--- src/rtl/multicycle_sequencer.sv ---
// Multicycle control sequencer: steps each instruction through
// FETCH/DECODE/EXEC/MEM/WB, waits on the memory ready handshakes, drives
// write strobes and mux selects, counts retired instructions and flags
// illegal opcodes.
module multicycle_sequencer #(
    parameter int unsigned RETIRE_W = 16
) (
    input  logic                CLK,
    input  logic                RST_N,
    input  logic [2:0]          INSTR_TYPE,
    input  logic [4:0]          INSTR_OP,
    input  logic                COND,
    input  logic                IMEM_READY,
    input  logic                DMEM_READY,
    output logic                IMEM_REQ,
    output logic                DMEM_REQ,
    output logic                W_MI,
    output logic                W_PC,
    output logic                W_RB,
    output logic                W_RF,
    output logic                W_DM,
    output logic                S_MXPC,
    output logic                S_MXRB,
    output logic                S_MXSE,
    output logic [4:0]          OP_ALU,
    output logic [2:0]          STATE,
    output logic                ILLEGAL,
    output logic [RETIRE_W-1:0] RETIRE_CNT
);

    typedef enum logic [2:0] {
        S_FETCH  = 3'd0,
        S_DECODE = 3'd1,
        S_EXEC   = 3'd2,
        S_MEM    = 3'd3,
        S_WB     = 3'd4,
        S_HALT   = 3'd5
    } state_t;

    localparam logic [2:0] T_ALU_RR = 3'b000;
    localparam logic [2:0] T_ALU_IM = 3'b001;
    localparam logic [2:0] T_LOAD   = 3'b010;
    localparam logic [2:0] T_STORE  = 3'b011;
    localparam logic [2:0] T_BRANCH = 3'b100;
    localparam logic [2:0] T_JUMP   = 3'b101;
    localparam logic [2:0] T_ILLEGAL= 3'b110;
    localparam logic [2:0] T_HALT   = 3'b111;

    state_t                state;
    state_t                state_next;
    logic                  running;
    logic                  retire;
    logic                  set_illegal;
    logic                  illegal_q;
    logic [RETIRE_W-1:0]   retire_cnt;

    // Fetch is held off until the first edge after reset release, so the
    // request (and any READY it would qualify) stays low while in reset.
    always_ff @(posedge CLK or negedge RST_N) begin
        if (!RST_N) begin
            running <= 1'b0;
        end else begin
            running <= 1'b1;
        end
    end

    // State register.
    always_ff @(posedge CLK or negedge RST_N) begin
        if (!RST_N) begin
            state <= S_FETCH;
        end else begin
            state <= state_next;
        end
    end

    // Sticky illegal flag and retired-instruction counter.
    always_ff @(posedge CLK or negedge RST_N) begin
        if (!RST_N) begin
            illegal_q  <= 1'b0;
            retire_cnt <= '0;
        end else begin
            if (set_illegal) begin
                illegal_q <= 1'b1;
            end
            if (retire) begin
                retire_cnt <= retire_cnt + RETIRE_W'(1);
            end
        end
    end

    // Next-state decode and Moore strobes/selects per state.
    always_comb begin
        state_next  = state;
        retire      = 1'b0;
        set_illegal = 1'b0;
        IMEM_REQ    = 1'b0;
        DMEM_REQ    = 1'b0;
        W_MI        = 1'b0;
        W_PC        = 1'b0;
        W_RB        = 1'b0;
        W_RF        = 1'b0;
        W_DM        = 1'b0;
        S_MXPC      = 1'b0;
        S_MXRB      = 1'b0;
        S_MXSE      = 1'b0;
        OP_ALU      = '0;

        case (state)
            S_FETCH: begin
                if (running) begin
                    IMEM_REQ = 1'b1;
                    if (IMEM_READY) begin
                        W_MI       = 1'b1;
                        W_PC       = 1'b1;
                        state_next = S_DECODE;
                    end
                end
            end

            S_DECODE: begin
                case (INSTR_TYPE)
                    T_HALT:    state_next = S_HALT;
                    T_ILLEGAL: begin
                        set_illegal = 1'b1;
                        state_next  = S_HALT;
                    end
                    default:   state_next = S_EXEC;
                endcase
            end

            S_EXEC: begin
                OP_ALU = INSTR_OP;
                case (INSTR_TYPE)
                    T_ALU_RR: begin
                        W_RF       = 1'b1;
                        state_next = S_WB;
                    end
                    T_ALU_IM: begin
                        S_MXSE     = 1'b1;
                        W_RF       = 1'b1;
                        state_next = S_WB;
                    end
                    T_LOAD, T_STORE: begin
                        S_MXSE     = 1'b1;
                        state_next = S_MEM;
                    end
                    T_BRANCH: begin
                        S_MXPC     = 1'b1;
                        W_PC       = COND;
                        retire     = 1'b1;
                        state_next = S_FETCH;
                    end
                    T_JUMP: begin
                        S_MXPC     = 1'b1;
                        W_PC       = 1'b1;
                        retire     = 1'b1;
                        state_next = S_FETCH;
                    end
                    default: state_next = S_FETCH;
                endcase
            end

            S_MEM: begin
                DMEM_REQ = 1'b1;
                W_DM     = (INSTR_TYPE == T_STORE);
                if (DMEM_READY) begin
                    if (INSTR_TYPE == T_STORE) begin
                        retire     = 1'b1;
                        state_next = S_FETCH;
                    end else begin
                        state_next = S_WB;
                    end
                end
            end

            S_WB: begin
                W_RB       = 1'b1;
                S_MXRB     = (INSTR_TYPE == T_LOAD);
                retire     = 1'b1;
                state_next = S_FETCH;
            end

            S_HALT: state_next = S_HALT;

            default: state_next = S_FETCH;
        endcase
    end

    assign STATE      = state;
    assign ILLEGAL    = illegal_q;
    assign RETIRE_CNT = retire_cnt;

endmodule
--- config.mk ---
export PLATFORM = ihp-sg13g2
export DESIGN_NAME = multicycle_sequencer
export DESIGN_NICKNAME = d
export VERILOG_FILES = /design/src/rtl/multicycle_sequencer.sv
export SDC_FILE = /design/constraint.sdc
export NUM_CORES = 1
export LEC_CHECK = 0
export BUFFER_PORTS_ARGS = -buffer_cell sg13g2_buf_2
export CORE_MARGIN = 24
export CORE_UTILIZATION = 50
export CTS_BUF_LIST = sg13g2_buf_8 sg13g2_buf_16
export DETAILED_ROUTE_END_ITERATION = 8
export PLACE_DENSITY = 0.84
export SLEW_MARGIN = 10
export SYNTH_ARGS = -nofsm -noshare
export SYNTH_HDL_FRONTEND = slang
export SYNTH_SLANG_ARGS = --single-unit
--- constraint.sdc ---
create_clock -name CLK -period 2.46 [get_ports CLK]
set_input_delay 0 -clock CLK [delete_from_list [all_inputs] [get_ports CLK]]
set_output_delay 0 -clock CLK [all_outputs]
set_load 0.01 [all_outputs]
--- ihp-sg13g2_excerpts/config.mk ---
# Excerpt of ihp-sg13g2/config.mk
# The design's config.mk overrides what is set with ?=.
export DONT_USE_CELLS += \
sg13g2_lgcp_1 \
sg13g2_sighold \
sg13g2_slgcp_1 \
sg13g2_dfrbp_2
export MIN_ROUTING_LAYER    ?= Metal2
export MAX_ROUTING_LAYER    ?= Metal5
--- ihp-sg13g2_excerpts/tech.lef ---
# Excerpt of ihp-sg13g2/lef/sg13g2_tech.lef
LAYER Metal2
  TYPE ROUTING ;
  DIRECTION VERTICAL ;
  PITCH 0.48 ;
  WIDTH 0.20 ;
END Metal2
LAYER Metal3
  TYPE ROUTING ;
  DIRECTION HORIZONTAL ;
  PITCH 0.42 ;
  WIDTH 0.20 ;
END Metal3
LAYER Metal4
  TYPE ROUTING ;
  DIRECTION VERTICAL ;
  PITCH 0.48 ;
  WIDTH 0.20 ;
END Metal4
LAYER Metal5
  TYPE ROUTING ;
  DIRECTION HORIZONTAL ;
  PITCH 0.42 ;
  WIDTH 0.20 ;
END Metal5
# Excerpt of ihp-sg13g2/lef/sg13g2_stdcell.lef
SITE CoreSite
  CLASS CORE ;
  SIZE 0.48 BY 3.78 ;
END CoreSite
--- ihp-sg13g2_excerpts/setRC.tcl ---
# Excerpt of ihp-sg13g2/setRC.tcl
# Resistance in kohm and capacitance in pF, per um of wire. Final timing uses extracted values instead.
set_layer_rc -layer Metal2 -resistance 2.53519E-03 -capacitance 1.69121E-04
set_layer_rc -layer Metal3 -resistance 1.54329E-03 -capacitance 1.82832E-04
set_layer_rc -layer Metal4 -resistance 6.31424E-04 -capacitance 1.66454E-04
set_layer_rc -layer Metal5 -resistance 6.84051E-04 -capacitance 8.57431E-05
set_wire_rc -signal -resistance 2.07259E-03 -capacitance 1.73072E-04
set_wire_rc -clock -resistance 2.48603E-03 -capacitance 1.44812E-04
--- ihp-sg13g2_excerpts/cells.lib ---
/* Excerpt of the cell library that the flow read, with its values unchanged. It holds, for a
   selection of cell families, the type with the most total area after synthesis (run 1). Some cells
   of the worst setup path after synthesis (run 1) are included. Delay tables are given for some
   arcs of that path, cut to the rows and columns near its slews and loads. Of an arc's conditions,
   only those that set its delay on the path are kept. Everything else is left out. */
/* ihp-sg13g2/lib/sg13g2_stdcell_typ_1p20V_25C.lib */
library (sg13g2_stdcell_typ_1p20V_25C) {
  delay_model : table_lookup;
  capacitive_load_unit (1,pf);
  leakage_power_unit : "1pW";
  time_unit : "1ns";
  voltage_unit : "1V";
  nom_temperature : 25;
  nom_voltage : 1.2;
  operating_conditions (sg13g2_stdcell_typ_1p20V_25C) {
    process : 1;
    temperature : 25;
    voltage : 1.2;
  }
  lu_table_template (TIMING_DELAY_7x7ds1) {
    variable_1 : input_net_transition;
    variable_2 : total_output_net_capacitance;
  }
  cell (sg13g2_a22oi_1) {
    area : 10.8486;
    pin (Y) {
      direction : "output";
      function : "!((A1*A2)+(B1*B2))";
      timing () {
        related_pin : "B2";
        timing_sense : negative_unate;
        timing_type : combinational;
        when : "(A1 * !A2)";
        cell_fall (TIMING_DELAY_7x7ds1) {
          index_1 ("0.0186, 0.0966, 0.174");
          index_2 ("0.001, 0.0234");
          values ( \
            "0.0346027, 0.128508", \
            "0.0598503, 0.170419", \
            "0.0741788, 0.206527" \
          );
        }
      }
    }
    pin (A1) {
      direction : "input";
      capacitance : 0.00310361;
      rise_capacitance : 0.00308057;
      fall_capacitance : 0.00312665;
    }
    pin (A2) {
      direction : "input";
      capacitance : 0.00309569;
      rise_capacitance : 0.00314706;
      fall_capacitance : 0.00304433;
    }
    pin (B1) {
      direction : "input";
      capacitance : 0.00303787;
      rise_capacitance : 0.00317505;
      fall_capacitance : 0.0029007;
    }
    pin (B2) {
      direction : "input";
      capacitance : 0.00301539;
      rise_capacitance : 0.00307879;
      fall_capacitance : 0.002952;
    }
  }
  cell (sg13g2_and2_1) {
    area : 9.072;
    cell_leakage_power : 137.61;
    pin (X) {
      direction : "output";
      function : "(A*B)";
    }
    pin (A) {
      direction : "input";
      capacitance : 0.00254256;
      rise_capacitance : 0.00254437;
      fall_capacitance : 0.00254074;
    }
    pin (B) {
      direction : "input";
      capacitance : 0.00253612;
      rise_capacitance : 0.0025895;
      fall_capacitance : 0.00248274;
    }
  }
  cell (sg13g2_buf_4) {
    area : 14.5152;
    pin (X) {
      direction : "output";
      function : "A";
      timing () {
        related_pin : "A";
        timing_sense : positive_unate;
        timing_type : combinational;
        cell_fall (TIMING_DELAY_7x7ds1) {
          index_1 ("0.0186, 0.0966");
          index_2 ("0.001, 0.0936");
          values ( \
            "0.0624446, 0.126646", \
            "0.0998451, 0.165055" \
          );
        }
      }
    }
    pin (A) {
      direction : "input";
      capacitance : 0.00370215;
      rise_capacitance : 0.0038592;
      fall_capacitance : 0.00354511;
    }
  }
  cell (sg13g2_dfrbpq_1) {
    area : 48.9888;
    cell_leakage_power : 510.516;
    pin (Q) {
      direction : "output";
      function : "IQ";
      timing () {
        related_pin : "CLK";
        timing_sense : non_unate;
        timing_type : rising_edge;
        cell_fall (TIMING_DELAY_7x7ds1) {
          index_1 ("0.0186, 0.0966");
          index_2 ("0.001, 0.0234");
          values ( \
            "0.154285, 0.209118", \
            "0.191894, 0.246853" \
          );
        }
      }
    }
    pin (CLK) {
      direction : "input";
      capacitance : 0.00276968;
      rise_capacitance : 0.00296935;
      fall_capacitance : 0.00253673;
    }
    pin (D) {
      direction : "input";
      capacitance : 0.00141962;
      rise_capacitance : 0.00140953;
      fall_capacitance : 0.00142972;
    }
    pin (RESET_B) {
      direction : "input";
      capacitance : 0.00508666;
      rise_capacitance : 0.00509659;
      fall_capacitance : 0.00507838;
    }
    ff (IQ,IQN) {
      clear : "RESET_B'";
      clocked_on : "CLK";
      next_state : "D";
    }
  }
  cell (sg13g2_nand3b_1) {
    area : 12.7008;
    pin (Y) {
      direction : "output";
      function : "!(!A_N*B*C)";
      timing () {
        related_pin : "A_N";
        timing_sense : positive_unate;
        timing_type : combinational;
        cell_fall (TIMING_DELAY_7x7ds1) {
          index_1 ("0.0186, 0.0966");
          index_2 ("0.001, 0.0234");
          values ( \
            "0.0761481, 0.214057", \
            "0.107709, 0.245637" \
          );
        }
      }
    }
    pin (A_N) {
      direction : "input";
      capacitance : 0.00222256;
      rise_capacitance : 0.00225252;
      fall_capacitance : 0.00219259;
    }
    pin (B) {
      direction : "input";
      capacitance : 0.00297309;
      rise_capacitance : 0.00307879;
      fall_capacitance : 0.00286738;
    }
    pin (C) {
      direction : "input";
      capacitance : 0.00298984;
      rise_capacitance : 0.00311115;
      fall_capacitance : 0.00286853;
    }
  }
  cell (sg13g2_nor3_2) {
    area : 16.3296;
    cell_leakage_power : 185.71;
    pin (Y) {
      direction : "output";
      function : "!(A+B+C)";
    }
    pin (A) {
      direction : "input";
      capacitance : 0.00575969;
      rise_capacitance : 0.00569391;
      fall_capacitance : 0.00582547;
    }
    pin (B) {
      direction : "input";
      capacitance : 0.0057518;
      rise_capacitance : 0.00575015;
      fall_capacitance : 0.00575344;
    }
    pin (C) {
      direction : "input";
      capacitance : 0.00557185;
      rise_capacitance : 0.00574315;
      fall_capacitance : 0.00540054;
    }
  }
  cell (sg13g2_nor4_1) {
    area : 10.8864;
    pin (Y) {
      direction : "output";
      function : "!(A+B+C+D)";
      timing () {
        related_pin : "A";
        timing_sense : negative_unate;
        timing_type : combinational;
        cell_rise (TIMING_DELAY_7x7ds1) {
          index_1 ("0.0186, 0.0966");
          index_2 ("0.001, 0.0234, 0.039");
          values ( \
            "0.11587, 0.382602, 0.56597", \
            "0.141161, 0.408673, 0.592505" \
          );
        }
      }
    }
    pin (A) {
      direction : "input";
      capacitance : 0.00298675;
      rise_capacitance : 0.0029524;
      fall_capacitance : 0.00302109;
    }
    pin (B) {
      direction : "input";
      capacitance : 0.003003;
      rise_capacitance : 0.00299387;
      fall_capacitance : 0.00301212;
    }
    pin (C) {
      direction : "input";
      capacitance : 0.00297233;
      rise_capacitance : 0.00298617;
      fall_capacitance : 0.00295848;
    }
    pin (D) {
      direction : "input";
      capacitance : 0.00283259;
      rise_capacitance : 0.00292446;
      fall_capacitance : 0.00274073;
    }
  }
  cell (sg13g2_xor2_1) {
    area : 14.5152;
    cell_leakage_power : 184.817;
    pin (X) {
      direction : "output";
      function : "(A^B)";
      timing () {
        related_pin : "B";
        timing_sense : positive_unate;
        timing_type : combinational;
        when : "!A";
        cell_rise (TIMING_DELAY_7x7ds1) {
          index_1 ("0.0966, 0.174, 0.3294");
          index_2 ("0.001, 0.0234, 0.039");
          values ( \
            "0.106176, 0.236836, 0.326459", \
            "0.127468, 0.258204, 0.347816", \
            "0.158904, 0.289961, 0.379787" \
          );
        }
      }
    }
    pin (A) {
      direction : "input";
      capacitance : 0.00574527;
      rise_capacitance : 0.00581365;
      fall_capacitance : 0.00567688;
    }
    pin (B) {
      direction : "input";
      capacitance : 0.00513561;
      rise_capacitance : 0.00521677;
      fall_capacitance : 0.00505445;
    }
  }
}
* The excerpt's cells in the synthesized netlist (run 1)
Cells by type:
- dfrbpq_1 | count 21, area 1028.8 um^2
- xor2_1 | count 9, area 130.6 um^2
- nor3_2 | count 6, area 98.0 um^2
- and2_1 | count 10, area 90.7 um^2
- nor4_1 | count 8, area 87.1 um^2
- a22oi_1 | count 5, area 54.2 um^2
- buf_4 | count 2, area 29.0 um^2
- nand3b_1 | count 1, area 12.7 um^2
- other types (20) | count 75, area 700.4 um^2
- all cells | count 137, area 2231.5 um^2

* Worst setup path after synthesis (run 1), arc by arc
Ideal clock, no wire load.
Start of the path: kind flip-flop to flip-flop, launch clock arrival 0.0000 ns
Arc by arc:
- dfrbpq_1 | timing arc CLK->Q, edges rise->fall, slew at the input 0.0000 ns, load 0.0206 pF, cell delay 0.1932 ns
- buf_8 | timing arc A->X, edges fall->fall, slew at the input 0.0706 ns, load 0.0270 pF, cell delay 0.0971 ns
- nand3b_1 | timing arc A_N->Y, edges fall->fall, slew at the input 0.0274 ns, load 0.0086 pF, cell delay 0.1263 ns
- nor3_2 | timing arc B->Y, edges fall->rise, slew at the input 0.1028 ns, load 0.0162 pF, cell delay 0.1603 ns
- a22oi_1 | timing arc B2->Y, edges rise->fall, slew at the input 0.1429 ns, load 0.0036 pF, cell delay 0.0825 ns
- buf_4 | timing arc A->X, edges fall->fall, slew at the input 0.0713 ns, load 0.0232 pF, cell delay 0.1033 ns
- nor4_1 | timing arc A->Y, edges fall->rise, slew at the input 0.0341 ns, load 0.0052 pF, cell delay 0.1711 ns
- xor2_1 | timing arc B->X, edges rise->rise, slew at the input 0.1682 ns, load 0.0014 pF, cell delay 0.1283 ns
At the end point: arrival time 1.0620 ns, required time 2.3355 ns, slack 1.2735 ns

==> results of run 1 <==
==> final cells by class <==
class / count / share of cell area (%)
sequential: 21 / 37.6
multi-input combinational: 94 / 36.4
timing repair buffer: 56 / 18.0
clock buffer: 5 / 4.32
inverter: 13 / 2.79
clock inverter: 3 / 0.598
tie: 1 / 0.266
==> cell families (layout without fill, tap and decap cells) <==
kind of cell	after synthesis	after routing	synth area share, %
simple gates	63	63	27.5
buf+inv	21	77	9.03
compound gates	15	15	6.66
other cells	1	1	0.325
flops	21	21	46.1
xor+xnor	16	16	10.4
==> state kept, by name, summed over array words and instances (netlist names) <==
register	flops
ILLEGAL	1
running	1
STATE	3
RETIRE_CNT	16
==> layout by cell type (no fill, tap or decap), types with 6 or more instances in the layout <==
master | synthesis | layout
and2_1 | 10 | 10
buf_1 | 1 | 9
buf_2 | 2 | 47
dfrbpq_1 | 21 | 21
inv_1 | 12 | 15
nand2_1 | 8 | 8
nor2_1 | 9 | 9
nor3_2 | 6 | 6
nor4_1 | 8 | 8
o21ai_1 | 6 | 6
xnor2_1 | 7 | 7
xor2_1 | 9 | 9
==> through the flow <==
stage	total power, W	cell area [um^2]
finish	0.00124	2730
global route	0.00131	2730
CTS	0.00125	2730
detailed placement	0.00100	2600
global placement	0.000984	2600
floorplan	0.000877	2230
==> layer usage <==
layer	track usage, %	routed length (um)	up-vias
Metal1	-	-	576
Metal2	14.6	2620	472
Metal3	6.78	1890	40
Metal4	0.149	226	0
Metal5	0	0	-
==> where the power goes <==
| part | total, W | switching, W | internal, W |
|---|---|---|---|
| logic | 0.000394 | 0.000221 | 0.000173 |
| clock network | 0.000239 | 0.0000856 | 0.000153 |
| registers | 0.000604 | 0.0000424 | 0.000562 |
==> path summary, 6_finish.rpt <==
path	from	endpoint	slack (ns)	cells after the start
min reg2reg	RETIRE_CNT[15]$_DFFE_PN0P_	RETIRE_CNT[15]$_DFFE_PN0P_	0.28	1
max in group asynchronous	RST_N	RETIRE_CNT[14]$_DFFE_PN0P_	2.09	2
min	RST_N	RETIRE_CNT[6]$_DFFE_PN0P_	0.08	1
min in group CLK	DMEM_READY	RETIRE_CNT[0]$_DFFE_PN0P_	0.11	3
max	STATE[1]$_DFFE_PN0P_	RETIRE_CNT[8]$_DFFE_PN0P_	0.96	6
max reg2reg	STATE[1]$_DFFE_PN0P_	RETIRE_CNT[8]$_DFFE_PN0P_	0.96	6
==> summary.md, run 1 <==
| Metric | Value |
|---|---|
| IO Port Bufs | between 40 and 50 |
| Via density | about 5.6 |
| Setup_tns | 0 ns |
| Crit Path Category | flop to flop |
| Synth cell types | 28 |
| Mapped Avg Cell Area | between 15 and 20 um^2 |
| Post-synth top flop | dfrbpq_1 |
| CP Cell Sequence | nand2b_2 -> o21ai_1 -> a22oi_1 -> buf_1 -> nor4_1 -> xor2_1 |
| Cell area power density | 453 nW/um^2 |
| H-Tree Depth | 2 |
| Antenna Cells | 0 |
| Most numerous cell in the Yosys netlist | dfrbpq_1 |
| CP max stage delay | 0.29 ns |
| CTS tree | done |
| Period minus WS final | 1.50 ns |
| NumNets Final | 205 |
| Io pins | 48 |
| Tcrit/Tclk final | 60.9% |
| Synth area leaders | dfrbpq_1, xor2_1, xnor2_1 |
| Detailed placement HPWL | 3960 um |
| Final Skew | 0.00239 ns |
| Req. time, crit path | 2.47 ns |
| Vias in the first global route | 1073 |
| Die X | around 110 um |
| Worst-path fanout max | 8 |
| Clock Root Buffer | buf_8 |
| Max-slew headroom | 85.2% |
| DR WL/cell | 24.5 um |
| Syn nets | 150 |
| PnR worst setup slack | roughly 0.96 ns |
| CP startpoint kind | flop |
| Clk sinks | 21 |
| Fmax | 668 MHz |
| Setup Buffers After CTS | 0 |
| WHS | 0.0839 ns |
| Peak VDD IR | 0.00281 V |
| Vias | 1088 |
| Global route overflow | 0 |
| Yosys top cell area share | 46.1% |
| CORE AREA | 4290 um^2 |
| First-pass GRT wire length | roughly 7000 um |
| Post-CTS Hold Buffers | 0 |
| Actual slew at the worst max-slew pin | about 0.37 ns |
| Area of the multi-input gates | 994 um^2 |
| Commonest cells in the netlist | dfrbpq_1, inv_1, and2_1, nor2_1, xor2_1 |
| Initial antenna violation count | 0 |
| Pre-CTS setup slack | 0.985 ns |
| Slowest-stage cell, CP | a22oi_1 |
| Num CTS Buffers | 5 |
| Reg area | 1030 um^2 |
| Largest net degree at the start of global routing | 9 |
| Worst-Skew Late Latency | around 0.14 ns |
| Max capacitance violation total | 0 |
| GPL Wtd Cong | approximately 0.55 |
| Initial Util | 52.1% |
| DIE HEIGHT | 115 um |
| RSZ-0062 raised after global routing | false |
| Crit path DAT | 1.51 ns |
| Fillers | 210 |
| Fin util | a little under two thirds |
| Status | finished clean |
| Post_cts resized | 0 |
| Largest area contributor in the netlist | dfrbpq_1 |
| Static Leak | 118 nW |
| Mapped cell area | 2230 um^2 |
| Synth warn | 1 |
| Post-synthesis sequential area ratio | 46.1% |
| Worst-path clk slew | 0.03 ns |
| Yosys reg bits | 21 |
| Clock tree buffer depth | 2 |
| Setup violators final | 0 |
| Total wire length | 4730 um |
| Die ar. | 13200 um^2 |
| DRT antenna net count | 0 |
| CP top delay family | compound AO/OA/AOI/OAI gates |
| Post-Synthesis Cells | between 100 and 150 |
| Hold Violations, Final | 0 |
| Dpl cells | approximately 190 |
| Final Max Tran Viols | 0 |
| Worst min-delay path category | primary input to async pin |
| DRC Markers | 0 |
| Max-fanout violation count | 0 |
| Area grow syn2layout | 22.4% |
| Std cell rows | 17 |
| DR pass1 iterations | 4 |
| Iteration-0 DRC count of the detailed router | 74 |
| Worst setup EP type | flop |
| Fraction of layout cells with a size suffix above 1 | a little under a third |
| GRT Total Usage | 5.12% |
| CP Buf/Inv Count | 1 |
| Final cell count without fillers | 193 |
| Tapcell Cnt | 0 |
Note: power is estimated with default switching activity, not from simulation.
==> run 2, diff against run 1 <==
--- a/config.mk
+++ b/config.mk
@@ -5,12 +5,13 @@
 export SDC_FILE = /design/constraint.sdc
 export NUM_CORES = 1
 export LEC_CHECK = 0
+export ABC_AREA = 1
 export BUFFER_PORTS_ARGS = -buffer_cell sg13g2_buf_2
 export CORE_MARGIN = 24
-export CORE_UTILIZATION = 50
+export CORE_UTILIZATION = 45
 export CTS_BUF_LIST = sg13g2_buf_8 sg13g2_buf_16
 export DETAILED_ROUTE_END_ITERATION = 8
-export PLACE_DENSITY = 0.84
+export PLACE_DENSITY = 0.81
 export SLEW_MARGIN = 10
 export SYNTH_ARGS = -nofsm -noshare
 export SYNTH_HDL_FRONTEND = slang
==> constraint.sdc (replaced) <==
create_clock -name CLK -period 1.3 [get_ports CLK]
set_input_delay 0 -clock CLK [delete_from_list [all_inputs] [get_ports CLK]]
set_output_delay 0 -clock CLK [all_outputs]
set_load 0.01 [all_outputs]
==> summary.md, run 2 <==
| Metric | Value |
|---|---|
| Io pins | 48 |
| Syn nets | between 150 and 200 |
| Tcrit/Tclk final | 89.1% |
| Via density | 5.39 |
| Post-synthesis sequential area ratio | approximately half |
| Antenna Cells | 0 |
| Max-slew headroom | between 90% and 100% |
| Reg area | 1030 um^2 |
| Synth cell types | 21 |
| Post-Synthesis Cells | 141 |
| Post-CTS Hold Buffers | 0 |
| Status | finished clean |
| Std cell rows | 17 |
| Largest area contributor in the netlist | dfrbpq_1 |
| Sw Share | 28.1% |
| Synth area leaders | dfrbpq_1, nand2_1, inv_1 |
| Part of the power in registers | between 50% and 60% |
| Max-fanout violation count | 0 |
| Clock network fraction of total power | 20.1% |
| Area grow syn2layout | 31.3% |
| Dpl cells | 192 |
| Tapcell Cnt | 0 |
| First-pass GRT wire length | between 7000 and 8000 um |
| Global route overflow | 0 |
| Vias in the first global route | between 1000 and 1500 |
| NumNets Final | about 220 |
| Crit Path Category | flop to flop |
| Synth warn | 1 |
| Vias | about 1100 |
| H-Tree Depth | 2 |
| Mapped Avg Cell Area | 14.7 um^2 |
| Commonest cells in the netlist | inv_1, nand2_1, dfrbpq_1, nor2_1 |
| Die X | around 120 um |
| CORE AREA | 4350 um^2 |
| Net Switching | between 0.0006 and 0.0007 W |
| Worst setup EP type | flop |
| Yosys top cell area share | 49.6% |
| Total wire length | 4730 um |
| Worst min-delay path category | primary input to async pin |
| Initial Util | 47.6% |
| Worst r2r path cells | 8 |
| DRC Markers | 0 |
| Iteration-0 DRC count of the detailed router | 73 |
| Final cell count without fillers | roughly 200 |
| Static Leak | about 120 nW |
| Highest-count cells in the layout ignoring fill and taps | buf_2, inv_1, dfrbpq_1, nand2_1, nor2_1 |
| Num CTS Buffers | 5 |
| RSZ-0062 raised after global routing | false |
| Largest net degree at the start of global routing | 9 |
| Worst-path clk slew | 0.03 ns |
| GRT Total Usage | 4.81% |
| Post-synth top flop | dfrbpq_1 |
| Detailed placement HPWL | 3960 um |
| Clk sinks | 21 |
| Crit path DAT | 1.18 ns |
| Cell area power density | 843 nW/um^2 |
| Initial antenna violation count | 0 |
| Worst-Skew Late Latency | 0.14 ns |
| Final Skew | 0.00140 ns |
| Peak VDD IR | around 0.0076 V |
| Most common cell after layout, fill and taps aside | buf_2 |
| Worst-path fanout max | 7 |
| DR WL/cell | between 20 and 25 um |
| Fillers | 240 |
| Comb pwr share | 27.4% |
| Req. time, crit path | 1.32 ns |
| Clock Root Buffer | buf_8 |
| Cell-internal power | 0.00165 W |
| DIE HEIGHT | around 120 um |
| Clock tree buffer depth | 2 |
| Period minus WS final | 1.16 ns |
| Fmax | 863 MHz |
| Mapped cell area | 2070 um^2 |
| Hold Violations, Final | 0 |
| GPL Wtd Cong | 0.555 |
| Setup_tns | 0 ns |
| Setup violators final | 0 |
| DRT antenna net count | 0 |
| DR pass1 iterations | 4 |
| Die ar. | 13400 um^2 |
| CTS tree | done |
| Max capacitance violation total | 0 |
| CP startpoint kind | flop |
| Fraction of layout cells with a size suffix above 1 | 34.6% |
| IO Port Bufs | 47 |
| Final Max Tran Viols | 0 |
| Yosys reg bits | 21 |
| Actual slew at the worst max-slew pin | 0.236 ns |
| Area of the multi-input gates | 905 um^2 |
| Max FFs per register | 16 |
[run 2: changes by cell type in the layout (fill, tap and decap cells not counted), moves of 4 or more]
cell	before	now
a22oi_1	5	0
nor4_1	8	1
inv_1	15	25
xor2_1	9	2
nor2_1	9	13
nand3_1	1	8
nand2_1	8	20
a21oi_1	3	8
and2_1	10	0
inv_2	0	4
nor2b_1	3	8
[run 2: per-layer routing]
metal / share of wire (%) / global-route usage [%] / routed length, um
Metal2: 59 / 14.0 / 2780
Metal5: 0 / 0 / 0
Metal3: 37 / 6.19 / 1750
Metal4: 4.2 / 0 / 199
[run 2: cell type report]
type | instances | share of cell area (%)
clock buffer | 5 | 4.33
clock inverter | 3 | 0.600
inverter | 26 | 5.47
multi-input combinational | 93 | 33.3
sequential | 21 | 37.9
tie | 1 | 0.267
timing repair buffer | 56 | 18.2
[run 2: kinds of logic (layout without fill, tap and decap cells)]
kind of cell,count (synthesis),in the layout,share of synthesized area (%)
flip-flops,21,21,49.6
AO/OA/AOI/OAI,15,15,6.74
other,1,1,0.350
AND/OR/NAND/NOR,69,69,29.8
XOR/XNOR,9,9,6.30
buffers and inverters,26,90,7.18
[run 2: power by group through the flow]
stage          logic [W]  registers (W)  clock network (W)
6_report        0.000628        0.00120           0.000462
5_1_grt         0.000702        0.00123           0.000492
4_1_cts         0.000629        0.00120           0.000470
3_5_place_dp    0.000626        0.00121                  0
3_3_place_gp    0.000607        0.00120                  0
2_1_floorplan   0.000304        0.00122                  0
[run 2: repair_timing]
| action | in CTS | in global routing |
|---|---|---|
| setup buffers | 0 | 5 |
| setup endpoints to repair | 0 | 6 |
| resized for setup | 0 | 4 |
[run 2: critical path, cell delays in order, from the launching register on]
cell      delay, ns
dfrbpq_1       0.24
inv_2          0.04
nand3_1        0.15
nor3_2         0.13
nor2_2         0.10
nor3_2         0.14
buf_1          0.11
nand4_1        0.09
nand2_1        0.05
[run 2: path summary, 6_finish.rpt]
path / start / endpoint / slack (ns)
max in group asynchronous: RST_N / RETIRE_CNT[10]$_DFFE_PN0P_ / 0.96
worst min register to register: ILLEGAL$_DFFE_PN0P_ / ILLEGAL$_DFFE_PN0P_ / 0.28
worst min-delay path: RST_N / RETIRE_CNT[7]$_DFFE_PN0P_ / 0.04
worst max-delay path: STATE[2]$_DFFE_PN0P_ / RETIRE_CNT[15]$_DFFE_PN0P_ / 0.14
worst max register to register: STATE[2]$_DFFE_PN0P_ / RETIRE_CNT[15]$_DFFE_PN0P_ / 0.14
min in group CLK: DMEM_READY / STATE[0]$_DFFE_PN0P_ / 0.10
[run 2: stage by stage]
step / instance area [um^2] / setup WS (ns) / hold slack [ns] / total power, W / utilization, %
finish: 2720 / 0.142 / 0.0382 / 0.00229 / 62.6
CTS: 2660 / 0.0998 / 0.0365 / 0.00230 / 61.2
floorplan: 2070 / 0.239 / 0.0410 / 0.00152 / -
global placement: 2530 / 0.202 / 0.186 / 0.00181 / 58.1
detailed placement: 2530 / 0.112 / 0.183 / 0.00184 / 58.1
global route: 2720 / 0.0125 / 0.0412 / 0.00242 / 62.6
